--- src/rtl/t_sram_scheduler.sv ---
`default_nettype none
// ============================================================================
// Module   : t_sram_scheduler
// Brief    : Owns the single-port T-spill SRAM; schedules host bulk load,
//            T-refill reads and (t,v,f) write-backs for the SW datapath.
// Revision : 1.0 - initial release
// ============================================================================
module t_sram_scheduler #(
    parameter int  GROUP_W    = 18,
    parameter int  T_PER_WORD = 7,
    parameter int  ADDR_W     = 8,
    parameter int  T_SIZE_W   = 11,
    localparam int DATA_W     = GROUP_W * T_PER_WORD
) (
    input  logic                clk,
    input  logic                rst,
    input  logic [T_SIZE_W-1:0] i_T_size,
    input  logic                i_start,
    input  logic                i_done,
    output logic                o_busy,
    input  logic                i_load_valid,
    input  logic [DATA_W-1:0]   i_load_data,
    output logic                o_load_ready,
    input  logic                i_dp_request,
    output logic [DATA_W+3:0]   o_dp_data,
    input  logic                i_dp_send,
    input  logic [DATA_W-1:0]   i_dp_data,
    output logic                o_sram_cen,
    output logic                o_sram_wen,
    output logic [ADDR_W-1:0]   o_sram_addr,
    output logic [DATA_W-1:0]   o_sram_d,
    input  logic [DATA_W-1:0]   i_sram_q,
    output logic                o_err
);

    localparam logic [1:0] c_IDLE     = 2'd0;
    localparam logic [1:0] c_LOAD     = 2'd1;
    localparam logic [1:0] c_RUN      = 2'd2;
    localparam logic [2:0] c_CNT_FULL = 3'b111;

    logic [1:0]          r_state;
    logic [1:0]          w_state_nxt;
    logic [ADDR_W:0]     r_words;
    logic [2:0]          r_last_cnt;
    logic [ADDR_W-1:0]   r_wr_ptr;
    logic [ADDR_W-1:0]   r_rd_ptr;
    logic [ADDR_W:0]     r_lead;
    logic                r_wb_full;
    logic [DATA_W-1:0]   r_wb_data;
    logic                r_rd_inflight;
    logic                r_rd_last;
    logic [2:0]          r_hold_cnt;
    logic [DATA_W-1:0]   r_hold_payload;
    logic                r_err;

    logic [T_SIZE_W-1:0] w_tsz;
    logic [T_SIZE_W-1:0] w_tsz_mod;
    logic [T_SIZE_W:0]   w_words_calc;
    logic [2:0]          w_last_cnt;
    logic [ADDR_W-1:0]   w_last_addr;
    logic                w_wr_at_last;
    logic                w_rd_at_last;
    logic                w_wb_pending;
    logic [DATA_W-1:0]   w_wb_data;
    logic [2:0]          w_resp_cnt;
    logic                w_rd_issue;
    logic                w_wr_issue;
    logic                w_sram_cen;
    logic                w_sram_wen;
    logic [ADDR_W-1:0]   w_sram_addr;
    logic [DATA_W-1:0]   w_sram_d;

    // An empty T is handled as a single group so there is always one word.
    assign w_tsz        = (i_T_size == '0) ? T_SIZE_W'(1) : i_T_size;
    assign w_words_calc = ({1'b0, w_tsz} + (T_SIZE_W+1)'(T_PER_WORD - 1))
                          / (T_SIZE_W+1)'(T_PER_WORD);
    assign w_tsz_mod    = w_tsz % T_SIZE_W'(T_PER_WORD);
    assign w_last_cnt   = (w_tsz_mod == '0) ? 3'(T_PER_WORD) : 3'(w_tsz_mod);

    assign w_last_addr  = ADDR_W'(r_words - (ADDR_W+1)'(1));
    assign w_wr_at_last = (r_wr_ptr == w_last_addr);
    assign w_rd_at_last = (r_rd_ptr == w_last_addr);

    // A send with an empty buffer is written through in the same cycle.
    assign w_wb_pending = r_wb_full | i_dp_send;
    assign w_wb_data    = r_wb_full ? r_wb_data : i_dp_data;
    assign w_resp_cnt   = r_rd_last ? r_last_cnt : c_CNT_FULL;

    always_comb begin
        w_state_nxt = r_state;
        w_sram_cen  = 1'b0;
        w_sram_wen  = 1'b0;
        w_sram_addr = '0;
        w_sram_d    = '0;
        w_rd_issue  = 1'b0;
        w_wr_issue  = 1'b0;
        case (r_state)
            c_IDLE: begin
                if (i_start) w_state_nxt = c_LOAD;
            end
            c_LOAD: begin
                if (i_load_valid) begin
                    w_sram_cen  = 1'b1;
                    w_sram_wen  = 1'b1;
                    w_sram_addr = r_wr_ptr;
                    w_sram_d    = i_load_data;
                    if (w_wr_at_last) w_state_nxt = c_RUN;
                end
                if (i_done) w_state_nxt = c_IDLE;
            end
            c_RUN: begin
                if (w_wb_pending) begin
                    w_wr_issue  = 1'b1;
                    w_sram_cen  = 1'b1;
                    w_sram_wen  = 1'b1;
                    w_sram_addr = r_wr_ptr;
                    w_sram_d    = w_wb_data;
                end else if (i_dp_request && !r_rd_inflight && (r_lead < r_words)) begin
                    w_rd_issue  = 1'b1;
                    w_sram_cen  = 1'b1;
                    w_sram_addr = r_rd_ptr;
                end
                if (i_done) w_state_nxt = c_IDLE;
            end
            default: w_state_nxt = c_IDLE;
        endcase
    end

    always_ff @(posedge clk or posedge rst) begin
        if (rst) begin
            r_state        <= c_IDLE;
            r_words        <= '0;
            r_last_cnt     <= '0;
            r_wr_ptr       <= '0;
            r_rd_ptr       <= '0;
            r_lead         <= '0;
            r_wb_full      <= 1'b0;
            r_wb_data      <= '0;
            r_rd_inflight  <= 1'b0;
            r_rd_last      <= 1'b0;
            r_hold_cnt     <= '0;
            r_hold_payload <= '0;
            r_err          <= 1'b0;
        end else begin
            r_state       <= w_state_nxt;
            r_rd_inflight <= w_rd_issue;
            r_rd_last     <= w_rd_issue & w_rd_at_last;
            if (r_rd_inflight) begin
                r_hold_cnt     <= w_resp_cnt;
                r_hold_payload <= i_sram_q;
            end
            case (r_state)
                c_IDLE: begin
                    if (i_start) begin
                        r_words    <= (ADDR_W+1)'(w_words_calc);
                        r_last_cnt <= w_last_cnt;
                        r_wr_ptr   <= '0;
                        r_rd_ptr   <= '0;
                        r_lead     <= '0;
                        r_wb_full  <= 1'b0;
                    end
                end
                c_LOAD: begin
                    if (i_load_valid) begin
                        if (w_wr_at_last) begin
                            r_wr_ptr <= '0;
                            r_rd_ptr <= '0;
                            r_lead   <= '0;
                        end else begin
                            r_wr_ptr <= r_wr_ptr + ADDR_W'(1);
                        end
                    end
                end
                c_RUN: begin
                    if (w_wr_issue) begin
                        r_wr_ptr <= w_wr_at_last ? '0 : r_wr_ptr + ADDR_W'(1);
                        if (r_lead != '0) r_lead <= r_lead - (ADDR_W+1)'(1);
                    end else if (w_rd_issue) begin
                        r_rd_ptr <= w_rd_at_last ? '0 : r_rd_ptr + ADDR_W'(1);
                        r_lead   <= r_lead + (ADDR_W+1)'(1);
                    end
                    // Buffer bookkeeping: a drain frees the entry for a concurrent send.
                    if (w_wr_issue) begin
                        r_wb_full <= i_dp_send & r_wb_full;
                        if (i_dp_send & r_wb_full) r_wb_data <= i_dp_data;
                    end else if (i_dp_send) begin
                        if (r_wb_full) begin
                            r_err <= 1'b1;
                        end else begin
                            r_wb_full <= 1'b1;
                            r_wb_data <= i_dp_data;
                        end
                    end
                end
                default: ;
            endcase
        end
    end

    assign o_busy       = (r_state != c_IDLE);
    assign o_load_ready = (r_state == c_LOAD);
    assign o_dp_data    = r_rd_inflight ? {1'b1, w_resp_cnt, i_sram_q}
                                        : {1'b0, r_hold_cnt, r_hold_payload};
    assign o_sram_cen   = w_sram_cen;
    assign o_sram_wen   = w_sram_wen;
    assign o_sram_addr  = w_sram_addr;
    assign o_sram_d     = w_sram_d;
    assign o_err        = r_err;

endmodule
`default_nettype wire
--- config.mk ---
export PLATFORM = ihp-sg13g2
export DESIGN_NAME = t_sram_scheduler
export DESIGN_NICKNAME = d
export VERILOG_FILES = /design/src/rtl/t_sram_scheduler.sv
export SDC_FILE = /design/constraint.sdc
export NUM_CORES = 1
export LEC_CHECK = 0
export BUFFER_PORTS_ARGS = -buffer_cell sg13g2_buf_4
export CORE_ASPECT_RATIO = 0.9
export CORE_MARGIN = 18
export CORE_UTILIZATION = 47
export DETAILED_ROUTE_END_ITERATION = 7
export GPL_ROUTABILITY_DRIVEN = 0
export PLACE_DENSITY = 0.79
export SLEW_MARGIN = 15
export SYNTH_ARGS = -nofsm -noshare
export SYNTH_HDL_FRONTEND = slang
export SYNTH_SLANG_ARGS = --single-unit
--- constraint.sdc ---
create_clock -name clk -period 6.41 [get_ports clk]
set_input_delay 1.6025 -clock clk [delete_from_list [all_inputs] [get_ports clk]]
set_output_delay 1.6025 -clock clk [all_outputs]
set_load 0.01 [all_outputs]
==> impl_metrics.env, run 1 <==
export IMPL_yosys_top_cells_area="dfrbpq_1 (46%), mux2_1 (23%), a22oi_1 (5.2%), buf_1 (3.1%), inv_1 (2.9%)"
export IMPL_hold_path_class="reg -> reg"
export IMPL_hpwlAfterDp_mm=74.4
export IMPL_antenna_left=0
export IMPL_fin_area_sq_um=42700
export IMPL_holdBufCountCts=0
export IMPL_rsz0062_at_grt="false"
export IMPL_slew_violations=0
export IMPL_synth_common_cells="mux2_1 (393), dfrbpq_1 (297), inv_1 (166)"
export IMPL_cts_root_buffer="buf_8"
export IMPL_start_kind="input pin"
export IMPL_power_leakage_uw=1.81
export IMPL_drv_fanout=0
export IMPL_io_buffers=663
export IMPL_synth_area_sq_um=31400
export IMPL_final_setup_tns_ps=0
export IMPL_cts_sinks=297
export IMPL_drt_iter0_drc=1017
export IMPL_ctsHtreeMaxLevel=3
export IMPL_io_pins=665
export IMPL_yosys_most_used_dff="dfrbpq_1"
export IMPL_syn_nets=2147
export IMPL_avgSynthCellArea_sq_um=17.9
export IMPL_end_kind="output pin"
export IMPL_synth_most_common_cell="mux2_1"
export IMPL_grt_pass1_wl_mm=127
export IMPL_overflow=0
export IMPL_cts_tree="built"
export IMPL_crit_end="o_sram_d[54]"
export IMPL_dr_pass1_iters=5
export IMPL_regToRegSetupSlack_ps=3680
export IMPL_first_global_vias=15800
export IMPL_fin_nets=2861
export IMPL_fp_dieW_microns=308
export IMPL_initial_core_util_pct=47.7
export IMPL_syn2layout_area_growth_pct=36.1
export IMPL_rr_endpoint="r_lead[6]$_DFFE_PP0P_"
export IMPL_worstSetupStartpoint="i_dp_send"
export IMPL_diodes=0
export IMPL_status="finished clean"
export IMPL_clock_latency_ps=310
export IMPL_post_route_drc_count=0
export IMPL_setup_viol=0
export IMPL_grt_max_degree=9
export IMPL_crit_type="in -> out"
export IMPL_ctsResizeCount=0
export IMPL_powerDensity_nw_per_um2=115
export IMPL_ys_ff_latch=297
export IMPL_postSynthCellCount=1751
export IMPL_viasPerCell=6.42
export IMPL_crit_fanout=8
export IMPL_peakVddDrop_mv=1.91
export IMPL_clk_pin_slew_worst_paths_ps=30
export IMPL_period_share_pct=73.0
export IMPL_netlist_top_cell_by_area="dfrbpq_1"
export IMPL_finalWirelength_mm=87.9
export IMPL_hold_viol=0
export IMPL_synth_top_area_share_pct=46.4
export IMPL_post_route_util_pct=65.0
export IMPL_synth_cell_types=37
export IMPL_postCtsSetupRepairBufs=0
export IMPL_taps=0
export IMPL_drive_gt1_share_pct=29.4
export IMPL_skew_ps=10.4
export IMPL_design_core_area_sq_um=65700
export IMPL_reg2reg_depth=14
export IMPL_yosys_warnings=1
export IMPL_synth_seq_area_share_pct=46.4
export IMPL_die_h_microns=281
export IMPL_clock_fmax_mhz=214
export IMPL_vias=15800
export IMPL_fin_crit_ps=4680
export IMPL_relSlewSlack_pct=83.3
export IMPL_antenna_found_initial=0
export IMPL_track_usage_pct=12.6
export IMPL_placed_area_sq_um=40600
export IMPL_worstPathArrival_ps=3080
export IMPL_num_rows=64
export IMPL_wire_per_inst_microns=35.6
export IMPL_clk_path_buf_depth=3
export IMPL_worst_slew_pin_transition_ps=419
export IMPL_drv_cap=0
export IMPL_worstReg2RegStart="r_words[0]$_DFFE_PP0P_"
export IMPL_cts_buffers=47
export IMPL_worst_ep_required_time_ps=4810
export IMPL_design_die_area_sq_um=86700
cells in the final DEF (no fill, tap or decap), types with 4 or more instances in the layout:
cell and n:
mux2_1 393, inv_1 166, a221oi_1 24, nand3_1 29, and3_1 4, a21oi_1 55
and2_1 30, nor2b_1 13, o21ai_1 81, xor2_1 11, and4_1 5, buf_4 663
nor4_1 7, nand2b_1 18, xnor2_1 21, nand4_1 14, a21o_1 32, buf_1 188
nor3_1 24, buf_8 9, or2_1 16, or3_1 4, dfrbpq_1 297, nand2_1 59
nor2_1 88, buf_16 41, a22oi_1 149, nand3b_1 10
worst max-delay path, stage by stage:
cell and delay, ps:
buf_4 70, nor2_1 50, nor2_1 230, buf_1 270
buf_1 220, buf_1 190, buf_1 170, a22oi_1 80
inv_1 80, buf_4 110
worst min-delay path by stage:
stage	start	endpoint	slack (ps)	cells past startpoint
3_5_place_dp	r_last_cnt[1]$_DFFE_PP0P_	r_last_cnt[1]$_DFFE_PP0P_	290	2
4_1_cts	r_last_cnt[1]$_DFFE_PP0P_	r_last_cnt[1]$_DFFE_PP0P_	300	2
6_report	r_last_cnt[2]$_DFFE_PP0P_	r_last_cnt[2]$_DFFE_PP0P_	300	2
2_1_floorplan	r_last_cnt[1]$_DFFE_PP0P_	r_last_cnt[1]$_DFFE_PP0P_	260	2
5_1_grt	r_last_cnt[2]$_DFFE_PP0P_	r_last_cnt[2]$_DFFE_PP0P_	320	2
3_3_place_gp	r_last_cnt[1]$_DFFE_PP0P_	r_last_cnt[1]$_DFFE_PP0P_	270	2
cell type report:
| cell class | instances | area [sq um] |
|---|---|---|
| Clock buffer | 50 | 2070 |
| Clock inverter | 1 | 5.44 |
| Fill cell | 3133 | 23000 |
| Inverter | 166 | 905 |
| Multi-Input combinational cell | 1101 | 14200 |
| Sequential cell | 297 | 14500 |
| Tie cell | 1 | 7.26 |
| Timing Repair Buffer | 851 | 11000 |
layer usage:
metal	global-route usage [%]	wire [microns]
Metal2	32.3	47900
Metal3	19.0	37200
Metal4	0.342	2760
Metal5	0	2
logic make-up (layout without fill, tap and decap cells):
group                  after synthesis  count (layout)  synth area share, %
other                                1               1               0.0231
buffers and inverters              352            1068                 8.42
flip-flops                         297             297                 46.4
AND/OR/NAND/NOR                    333             333                 9.39
XOR/XNOR                            32              32                 1.48
multiplexers                       393             393                 22.7
AO/OA/AOI/OAI                      343             343                 11.6
registers in the layout, indices dropped and copies added, names as in the netlist, 3 cells and up:
register / count
r_hold_cnt: 3
r_last_cnt: 3
r_wr_ptr: 8
r_words: 9
r_lead: 9
r_wb_data: 126
r_hold_payload: 126
r_rd_ptr: 8
metrics by stage:
step	hold slack, ps	power, uW	std cells	worst slack [ps]
CTS	302	4900	2467	1750
global route	325	5030	2467	1580
detailed placement	293	3320	2416	1760
global placement	275	3310	2416	1830
floorplan	263	3030	1751	2070
finish	299	4900	2467	1730
report_power, final:
group          switching [uW]  total [uW]  internal [uW]
Combinational             334         688            353
Clock                     558        1590           1030
Sequential               31.6        2620           2590
No activity file was read; power rests on OpenSTA's default activity.
==> run 2, diff against run 1 <==
--- a/config.mk
+++ b/config.mk
@@ -5,13 +5,14 @@
 export SDC_FILE = /design/constraint.sdc
 export NUM_CORES = 1
 export LEC_CHECK = 0
+export ABC_AREA = 1
 export BUFFER_PORTS_ARGS = -buffer_cell sg13g2_buf_4
 export CORE_ASPECT_RATIO = 0.9
 export CORE_MARGIN = 18
-export CORE_UTILIZATION = 47
+export CORE_UTILIZATION = 50
 export DETAILED_ROUTE_END_ITERATION = 7
 export GPL_ROUTABILITY_DRIVEN = 0
-export PLACE_DENSITY = 0.79
+export PLACE_DENSITY = 0.8
 export SLEW_MARGIN = 15
 export SYNTH_ARGS = -nofsm -noshare
 export SYNTH_HDL_FRONTEND = slang
==> constraint.sdc (replaced) <==
create_clock -name clk -period 4.55 [get_ports clk]
set_input_delay 1.1375 -clock clk [delete_from_list [all_inputs] [get_ports clk]]
set_output_delay 1.1375 -clock clk [all_outputs]
set_load 0.01 [all_outputs]
==> impl_metrics.env, run 2 <==
export IMPL_synth_xor_area_share_pct=2.02
export IMPL_whs_path_depth=2
export IMPL_taps=0
export IMPL_synth_common_cells="nand2_1 (472), o21ai_1 (418), inv_1 (337)"
export IMPL_synth_most_common_cell="nand2_1"
export IMPL_worstHoldStart="r_wb_data[21]$_DFFE_PP0P_"
export IMPL_rsz0062_at_grt="false"
export IMPL_mostFrequentLayoutCell="buf_4"
export IMPL_syn_nets=2496
export IMPL_vias=16900
export IMPL_yosys_warnings=1
export IMPL_die_h_microns=269
export IMPL_track_usage_pct=13.6
export IMPL_hpwlAfterDp_mm=73.6
export IMPL_relSlewSlack_pct=82.8
export IMPL_period_share_pct=88.0
export IMPL_synth_comb_area_leader="simple AND/OR/NAND/NOR gates"
export IMPL_slew_violations=0
export IMPL_synth_cell_types=35
export IMPL_dr_pass1_iters=5
export IMPL_postCtsSetupRepairBufs=0
export IMPL_crit_fanout=7
export IMPL_postSynthCellCount=2100
export IMPL_cts_tree="built"
export IMPL_drive_gt1_share_pct=27.1
export IMPL_worst_ep_required_time_ps=4730
export IMPL_cts_root_buffer="buf_8"
export IMPL_diodes=0
export IMPL_holdBufCountCts=0
export IMPL_muxShareOfSynthArea_pct=7.69
export IMPL_cts_sinks=297
export IMPL_clock_latency_ps=310
export IMPL_clock_fmax_mhz=250
export IMPL_fin_nets=3274
export IMPL_finalWirelength_mm=87.0
export IMPL_first_global_vias=16400
export IMPL_worstPathArrival_ps=4190
export IMPL_start_kind="input pin"
export IMPL_setup_viol=0
export IMPL_end_kind="register"
export IMPL_ys_ff_latch=297
export IMPL_ctsHtreeMaxLevel=3
export IMPL_setup_slack_ps=544
export IMPL_hold_viol=0
export IMPL_post_route_drc_count=0
export IMPL_final_setup_tns_ps=0
export IMPL_design_die_area_sq_um=79400
export IMPL_yosys_top_cells_area="dfrbpq_1 (48%), o21ai_1 (13%), nand2_1 (11%), mux2_1 (7.6%), inv_1 (6.1%)"
export IMPL_viasPerCell=5.86
export IMPL_synth_seq_area_share_pct=48.2
export IMPL_synth_area_sq_um=30200
export IMPL_avgSynthCellArea_sq_um=14.4
export IMPL_fin_hold_ws_ps=288
export IMPL_dp_slack_ps=311
export IMPL_synth_top_area_share_pct=48.2
export IMPL_grt_pass1_wl_mm=126
export IMPL_worstReg2RegStart="r_state[1]$_DFFE_PP0P_"
export IMPL_worstHoldEndpoint="r_wb_data[21]$_DFFE_PP0P_"
export IMPL_fp_dieW_microns=295
export IMPL_wire_per_inst_microns=30.2
export IMPL_antenna_found_initial=0
export IMPL_initial_core_util_pct=50.6
export IMPL_num_fill_cells=2697
export IMPL_drt_iter0_drc=1150
export IMPL_yosys_most_used_dff="dfrbpq_1"
export IMPL_ctsResizeCount=0
export IMPL_rr_endpoint="r_lead[7]$_DFFE_PP0P_"
export IMPL_biggestRegsByFlops="r_hold_payload: 126 flops, r_wb_data: 126 flops"
export IMPL_p_total_uw=9820
export IMPL_power_leakage_uw=1.46
export IMPL_overflow=0
export IMPL_placed_area_sq_um=40200
export IMPL_peakVddDrop_mv=9.43
export IMPL_io_pins=665
export IMPL_final_cell_mix="buf_4 (663), nand2_1 (472), o21ai_1 (418)"
export IMPL_netlist_top_cell_by_area="dfrbpq_1"
export IMPL_drv_fanout=0
export IMPL_hold_path_class="reg -> reg"
export IMPL_fin_crit_ps=4010
export IMPL_grt_max_degree=9
export IMPL_clk_path_buf_depth=3
export IMPL_clk_pin_slew_worst_paths_ps=30
export IMPL_syn2layout_area_growth_pct=39.9
export IMPL_worst_slew_pin_transition_ps=432
export IMPL_fin_area_sq_um=42300
export IMPL_yosys_area_share_simple_pct=17.9
export IMPL_drv_cap=0
export IMPL_status="finished clean"
export IMPL_antenna_left=0
export IMPL_cts_buffers=47
export IMPL_synth_compound_area_share_pct=14.1
export IMPL_design_core_area_sq_um=59700
export IMPL_skew_ps=11.6
export IMPL_powerDensity_nw_per_um2=233
export IMPL_reg2reg_depth=22
export IMPL_crit_type="in -> reg"
export IMPL_regToRegSetupSlack_ps=1830
export IMPL_num_rows=61
export IMPL_io_buffers=663
run 2: power by group:
| group | total (uW) | internal, uW | switching [uW] |
|---|---|---|---|
| clock | 2230 | 1450 | 776 |
| sequential | 4580 | 4430 | 146 |
| combinational | 3020 | 1540 | 1480 |
| total | 9820 | 7420 | 2400 |
run 2: area by class of cell:
cell class	instances	area, sq um	share of cell area, %
Timing Repair Buffer	863	11100	26.2
Clock inverter	1	5.44	0.0129
Tie cell	1	7.26	0.0172
Multi-Input combinational cell	1319	12600	29.8
Clock buffer	50	2070	4.90
Inverter	349	1930	4.56
Sequential cell	297	14500	34.4
run 2: routing by layer:
layer   wire length [microns]  vias to the layer above  global-route usage (%)
Metal4                   3590                        4                   0.367
Metal2                  47000                     7907                    34.8
Metal5                      5                        -                       0
Metal3                  36400                      517                    20.5
Metal1                      -                     8440                       -
run 2: how the worst max path moves through the flow:
stage                            from                         to  slack [ps]  cells after the start
after floorplan                   rst  r_hold_cnt[0]$_DFFE_PP0P_         670                      1
after global placement    i_T_size[1]     r_words[0]$_DFFE_PP0P_         610                     28
after detailed placement  i_T_size[1]     r_words[0]$_DFFE_PP0P_         310                     26
after CTS                 i_T_size[1]     r_words[0]$_DFFE_PP0P_         650                     26
after global routing      i_T_size[1]     r_words[0]$_DFFE_PP0P_         300                     26
final                     i_T_size[1]     r_words[0]$_DFFE_PP0P_         540                     26
run 2: critical path, stage by stage:
cell and delay, ps:
buf_4 90, nor2_2 50, nor3_2 110, nand3_1 250, nor2_2 140, xnor2_1 160, nand3_1 150, nand2b_2 60
nand2_2 70, nand2_2 50, nand3_1 150, nand3_1 120, nand4_1 320, nand3_1 150, nand2_2 100, nor2_1 120
nand2b_2 80, a21oi_2 130, inv_2 60, nand2_1 40, nor2b_2 140, a21oi_1 110, nor2b_2 70, nand3_1 140
a21oi_1 140, a21oi_2 70
run 2: cells by family after synthesis:
family / count (synthesis)
and+or+nand+nor: 685
buffers and inverters: 483
AOI/OAI and AO/OA: 464
DFF: 297
muxes: 128
xor gates and xnor gates: 42
other: 1
run 2: metrics by stage:
step,cells,util [%]
floorplan,2100,-
global placement,2829,67.3
detailed placement,2829,67.3
CTS,2880,70.8
global route,2880,70.8
finish,2880,70.8
==> run 3, diff against run 2 <==
--- a/config.mk
+++ b/config.mk
@@ -7,7 +7,7 @@
 export LEC_CHECK = 0
 export ABC_AREA = 1
 export BUFFER_PORTS_ARGS = -buffer_cell sg13g2_buf_4
-export CORE_ASPECT_RATIO = 0.9
+export CORE_ASPECT_RATIO = 1.1
 export CORE_MARGIN = 18
 export CORE_UTILIZATION = 50
 export DETAILED_ROUTE_END_ITERATION = 7
==> impl_metrics.env, run 3 (synthesized netlist as in run 2, its figures left out) <==
export IMPL_drt_iter0_drc=1198
export IMPL_internal_power_uw=7430
export IMPL_wire_per_inst_microns=30.9
export IMPL_mostFrequentLayoutCell="buf_4"
export IMPL_grt_max_degree=9
export IMPL_regToRegSetupSlack_ps=1710
export IMPL_antenna_left=0
export IMPL_status="finished clean"
export IMPL_skew_ps=12.0
export IMPL_viasPerCell=5.84
export IMPL_cts_buffers=47
export IMPL_postCtsSetupRepairBufs=0
export IMPL_clk_pin_slew_worst_paths_ps=30
export IMPL_start_kind="input pin"
export IMPL_hold_viol=0
export IMPL_track_usage_pct=14.1
export IMPL_die_h_microns=294
export IMPL_cts_root_buffer="buf_8"
export IMPL_biggestRegsByFlops="r_hold_payload: 126 flops, r_wb_data: 126 flops"
export IMPL_num_rows=67
export IMPL_hpwlAfterDp_mm=74.4
export IMPL_drv_cap=0
export IMPL_fin_nets=3280
export IMPL_p_clk_share_pct=22.7
export IMPL_critical_path_max_stage_delay_ps=300
export IMPL_initial_core_util_pct=51.0
export IMPL_combinationalPowerShare_pct=31.0
export IMPL_crit_type="in -> reg"
export IMPL_power_leakage_uw=1.43
export IMPL_final_cell_mix="buf_4 (663), nand2_1 (472), o21ai_1 (418)"
export IMPL_period_share_pct=85.5
export IMPL_post_route_drc_count=0
export IMPL_worst_slew_pin_transition_ps=372
export IMPL_powerDensity_nw_per_um2=234
export IMPL_crit_fanout=7
export IMPL_relSlewSlack_pct=85.2
export IMPL_worstPathArrival_ps=4080
export IMPL_antenna_found_initial=0
export IMPL_finalWirelength_mm=89.1
export IMPL_taps=0
export IMPL_final_setup_tns_ps=0
export IMPL_clock_latency_ps=310
export IMPL_io_buffers=663
export IMPL_fp_dieW_microns=270
export IMPL_switchingPower_uw=2460
export IMPL_slew_violations=0
export IMPL_cts_sinks=297
export IMPL_drv_fanout=0
export IMPL_vias=16900
export IMPL_hold_path_class="reg -> reg"
export IMPL_worst_ep_required_time_ps=4740
export IMPL_diodes=0
export IMPL_ctsResizeCount=0
export IMPL_p_sw_share_pct=24.9
export IMPL_post_route_util_pct=71.4
export IMPL_design_die_area_sq_um=79400
export IMPL_dr_pass1_iters=5
export IMPL_grt_pass1_wl_mm=128
export IMPL_p_seq_share_pct=46.4
export IMPL_peakVddDrop_mv=3.54
export IMPL_slowest_stage="nand4_1"
export IMPL_io_pins=665
export IMPL_setup_viol=0
export IMPL_rsz0062_at_grt="false"
export IMPL_holdBufCountCts=0
export IMPL_design_core_area_sq_um=59200
export IMPL_fin_crit_ps=3890
export IMPL_clk_path_buf_depth=3
export IMPL_clock_fmax_mhz=257
export IMPL_overflow=0
export IMPL_ctsHtreeMaxLevel=3
export IMPL_syn2layout_area_growth_pct=40.0
export IMPL_drive_gt1_share_pct=27.0
export IMPL_first_global_vias=16300
export IMPL_cts_tree="built"
export IMPL_end_kind="register"
==> run 3: power by group through the flow <==
| stage | combinational (uW) | sequential (uW) | clock, uW |
|---|---|---|---|
| after floorplan | 1360 | 4570 | 0 |
| after global placement | 2940 | 4580 | 0 |
| after detailed placement | 2990 | 4600 | 0 |
| after CTS | 3050 | 4580 | 2240 |
| after global routing | 3260 | 4610 | 2330 |
| final | 3060 | 4590 | 2240 |
==> run 3: metrics by stage <==
step | hold slack [ps] | instances | setup slack [ps] | total power (uW) | area, sq um
floorplan | 268 | 2100 | 674 | 5920 | 30200
global placement | 277 | 2835 | 605 | 7520 | 40200
detailed placement | 281 | 2835 | 394 | 7590 | 40200
CTS | 290 | 2886 | 741 | 9880 | 42300
global route | 303 | 2886 | 422 | 10200 | 42300
finish | 289 | 2886 | 658 | 9890 | 42300
==> run 3: per-layer routing <==
layer	share of wire (%)	wire length (microns)	vias to the layer above	global-route usage [%]
Metal5	0.30	268	-	0.117
Metal4	4.2	3710	16	0.598
Metal3	44	39400	539	22.1
Metal2	51	45700	7854	34.9
Metal1	-	-	8443	-
==> run 3: path summary, 6_finish.rpt <==
kind                                                 from                             end  cells past startpoint
worst max-delay path                          i_T_size[1]          r_words[0]$_DFFE_PP0P_                     28
worst min-delay path            r_wb_data[24]$_DFFE_PP0P_       r_wb_data[24]$_DFFE_PP0P_                      2
worst max register to register     r_state[1]$_DFFE_PP0P_           r_lead[7]$_DFFE_PP0P_                     21
worst min register to register  r_wb_data[24]$_DFFE_PP0P_       r_wb_data[24]$_DFFE_PP0P_                      2
max in group asynchronous                             rst       r_wb_data[71]$_DFFE_PP0P_                      6
min in group asynchronous                             rst  r_hold_payload[34]$_DFFE_PP0P_                      2
==> run 3: cell type report <==
cell class	instances	area, sq um
clock buffers	50	2070
clock inverters	1	5.44
fillers	2652	16900
inverters	349	1930
multi-input cells	1319	12600
flip-flops and latches	297	14500
tie cells	1	7.26
repair buffers	869	11100
==> run 3: worst max-delay path: cells and delay by family <==
kind / cells / cell delay [ps]
compound gates: 3 / 260
xor+xnor: 1 / 140
simple gates: 22 / 2410
buf+inv: 2 / 150
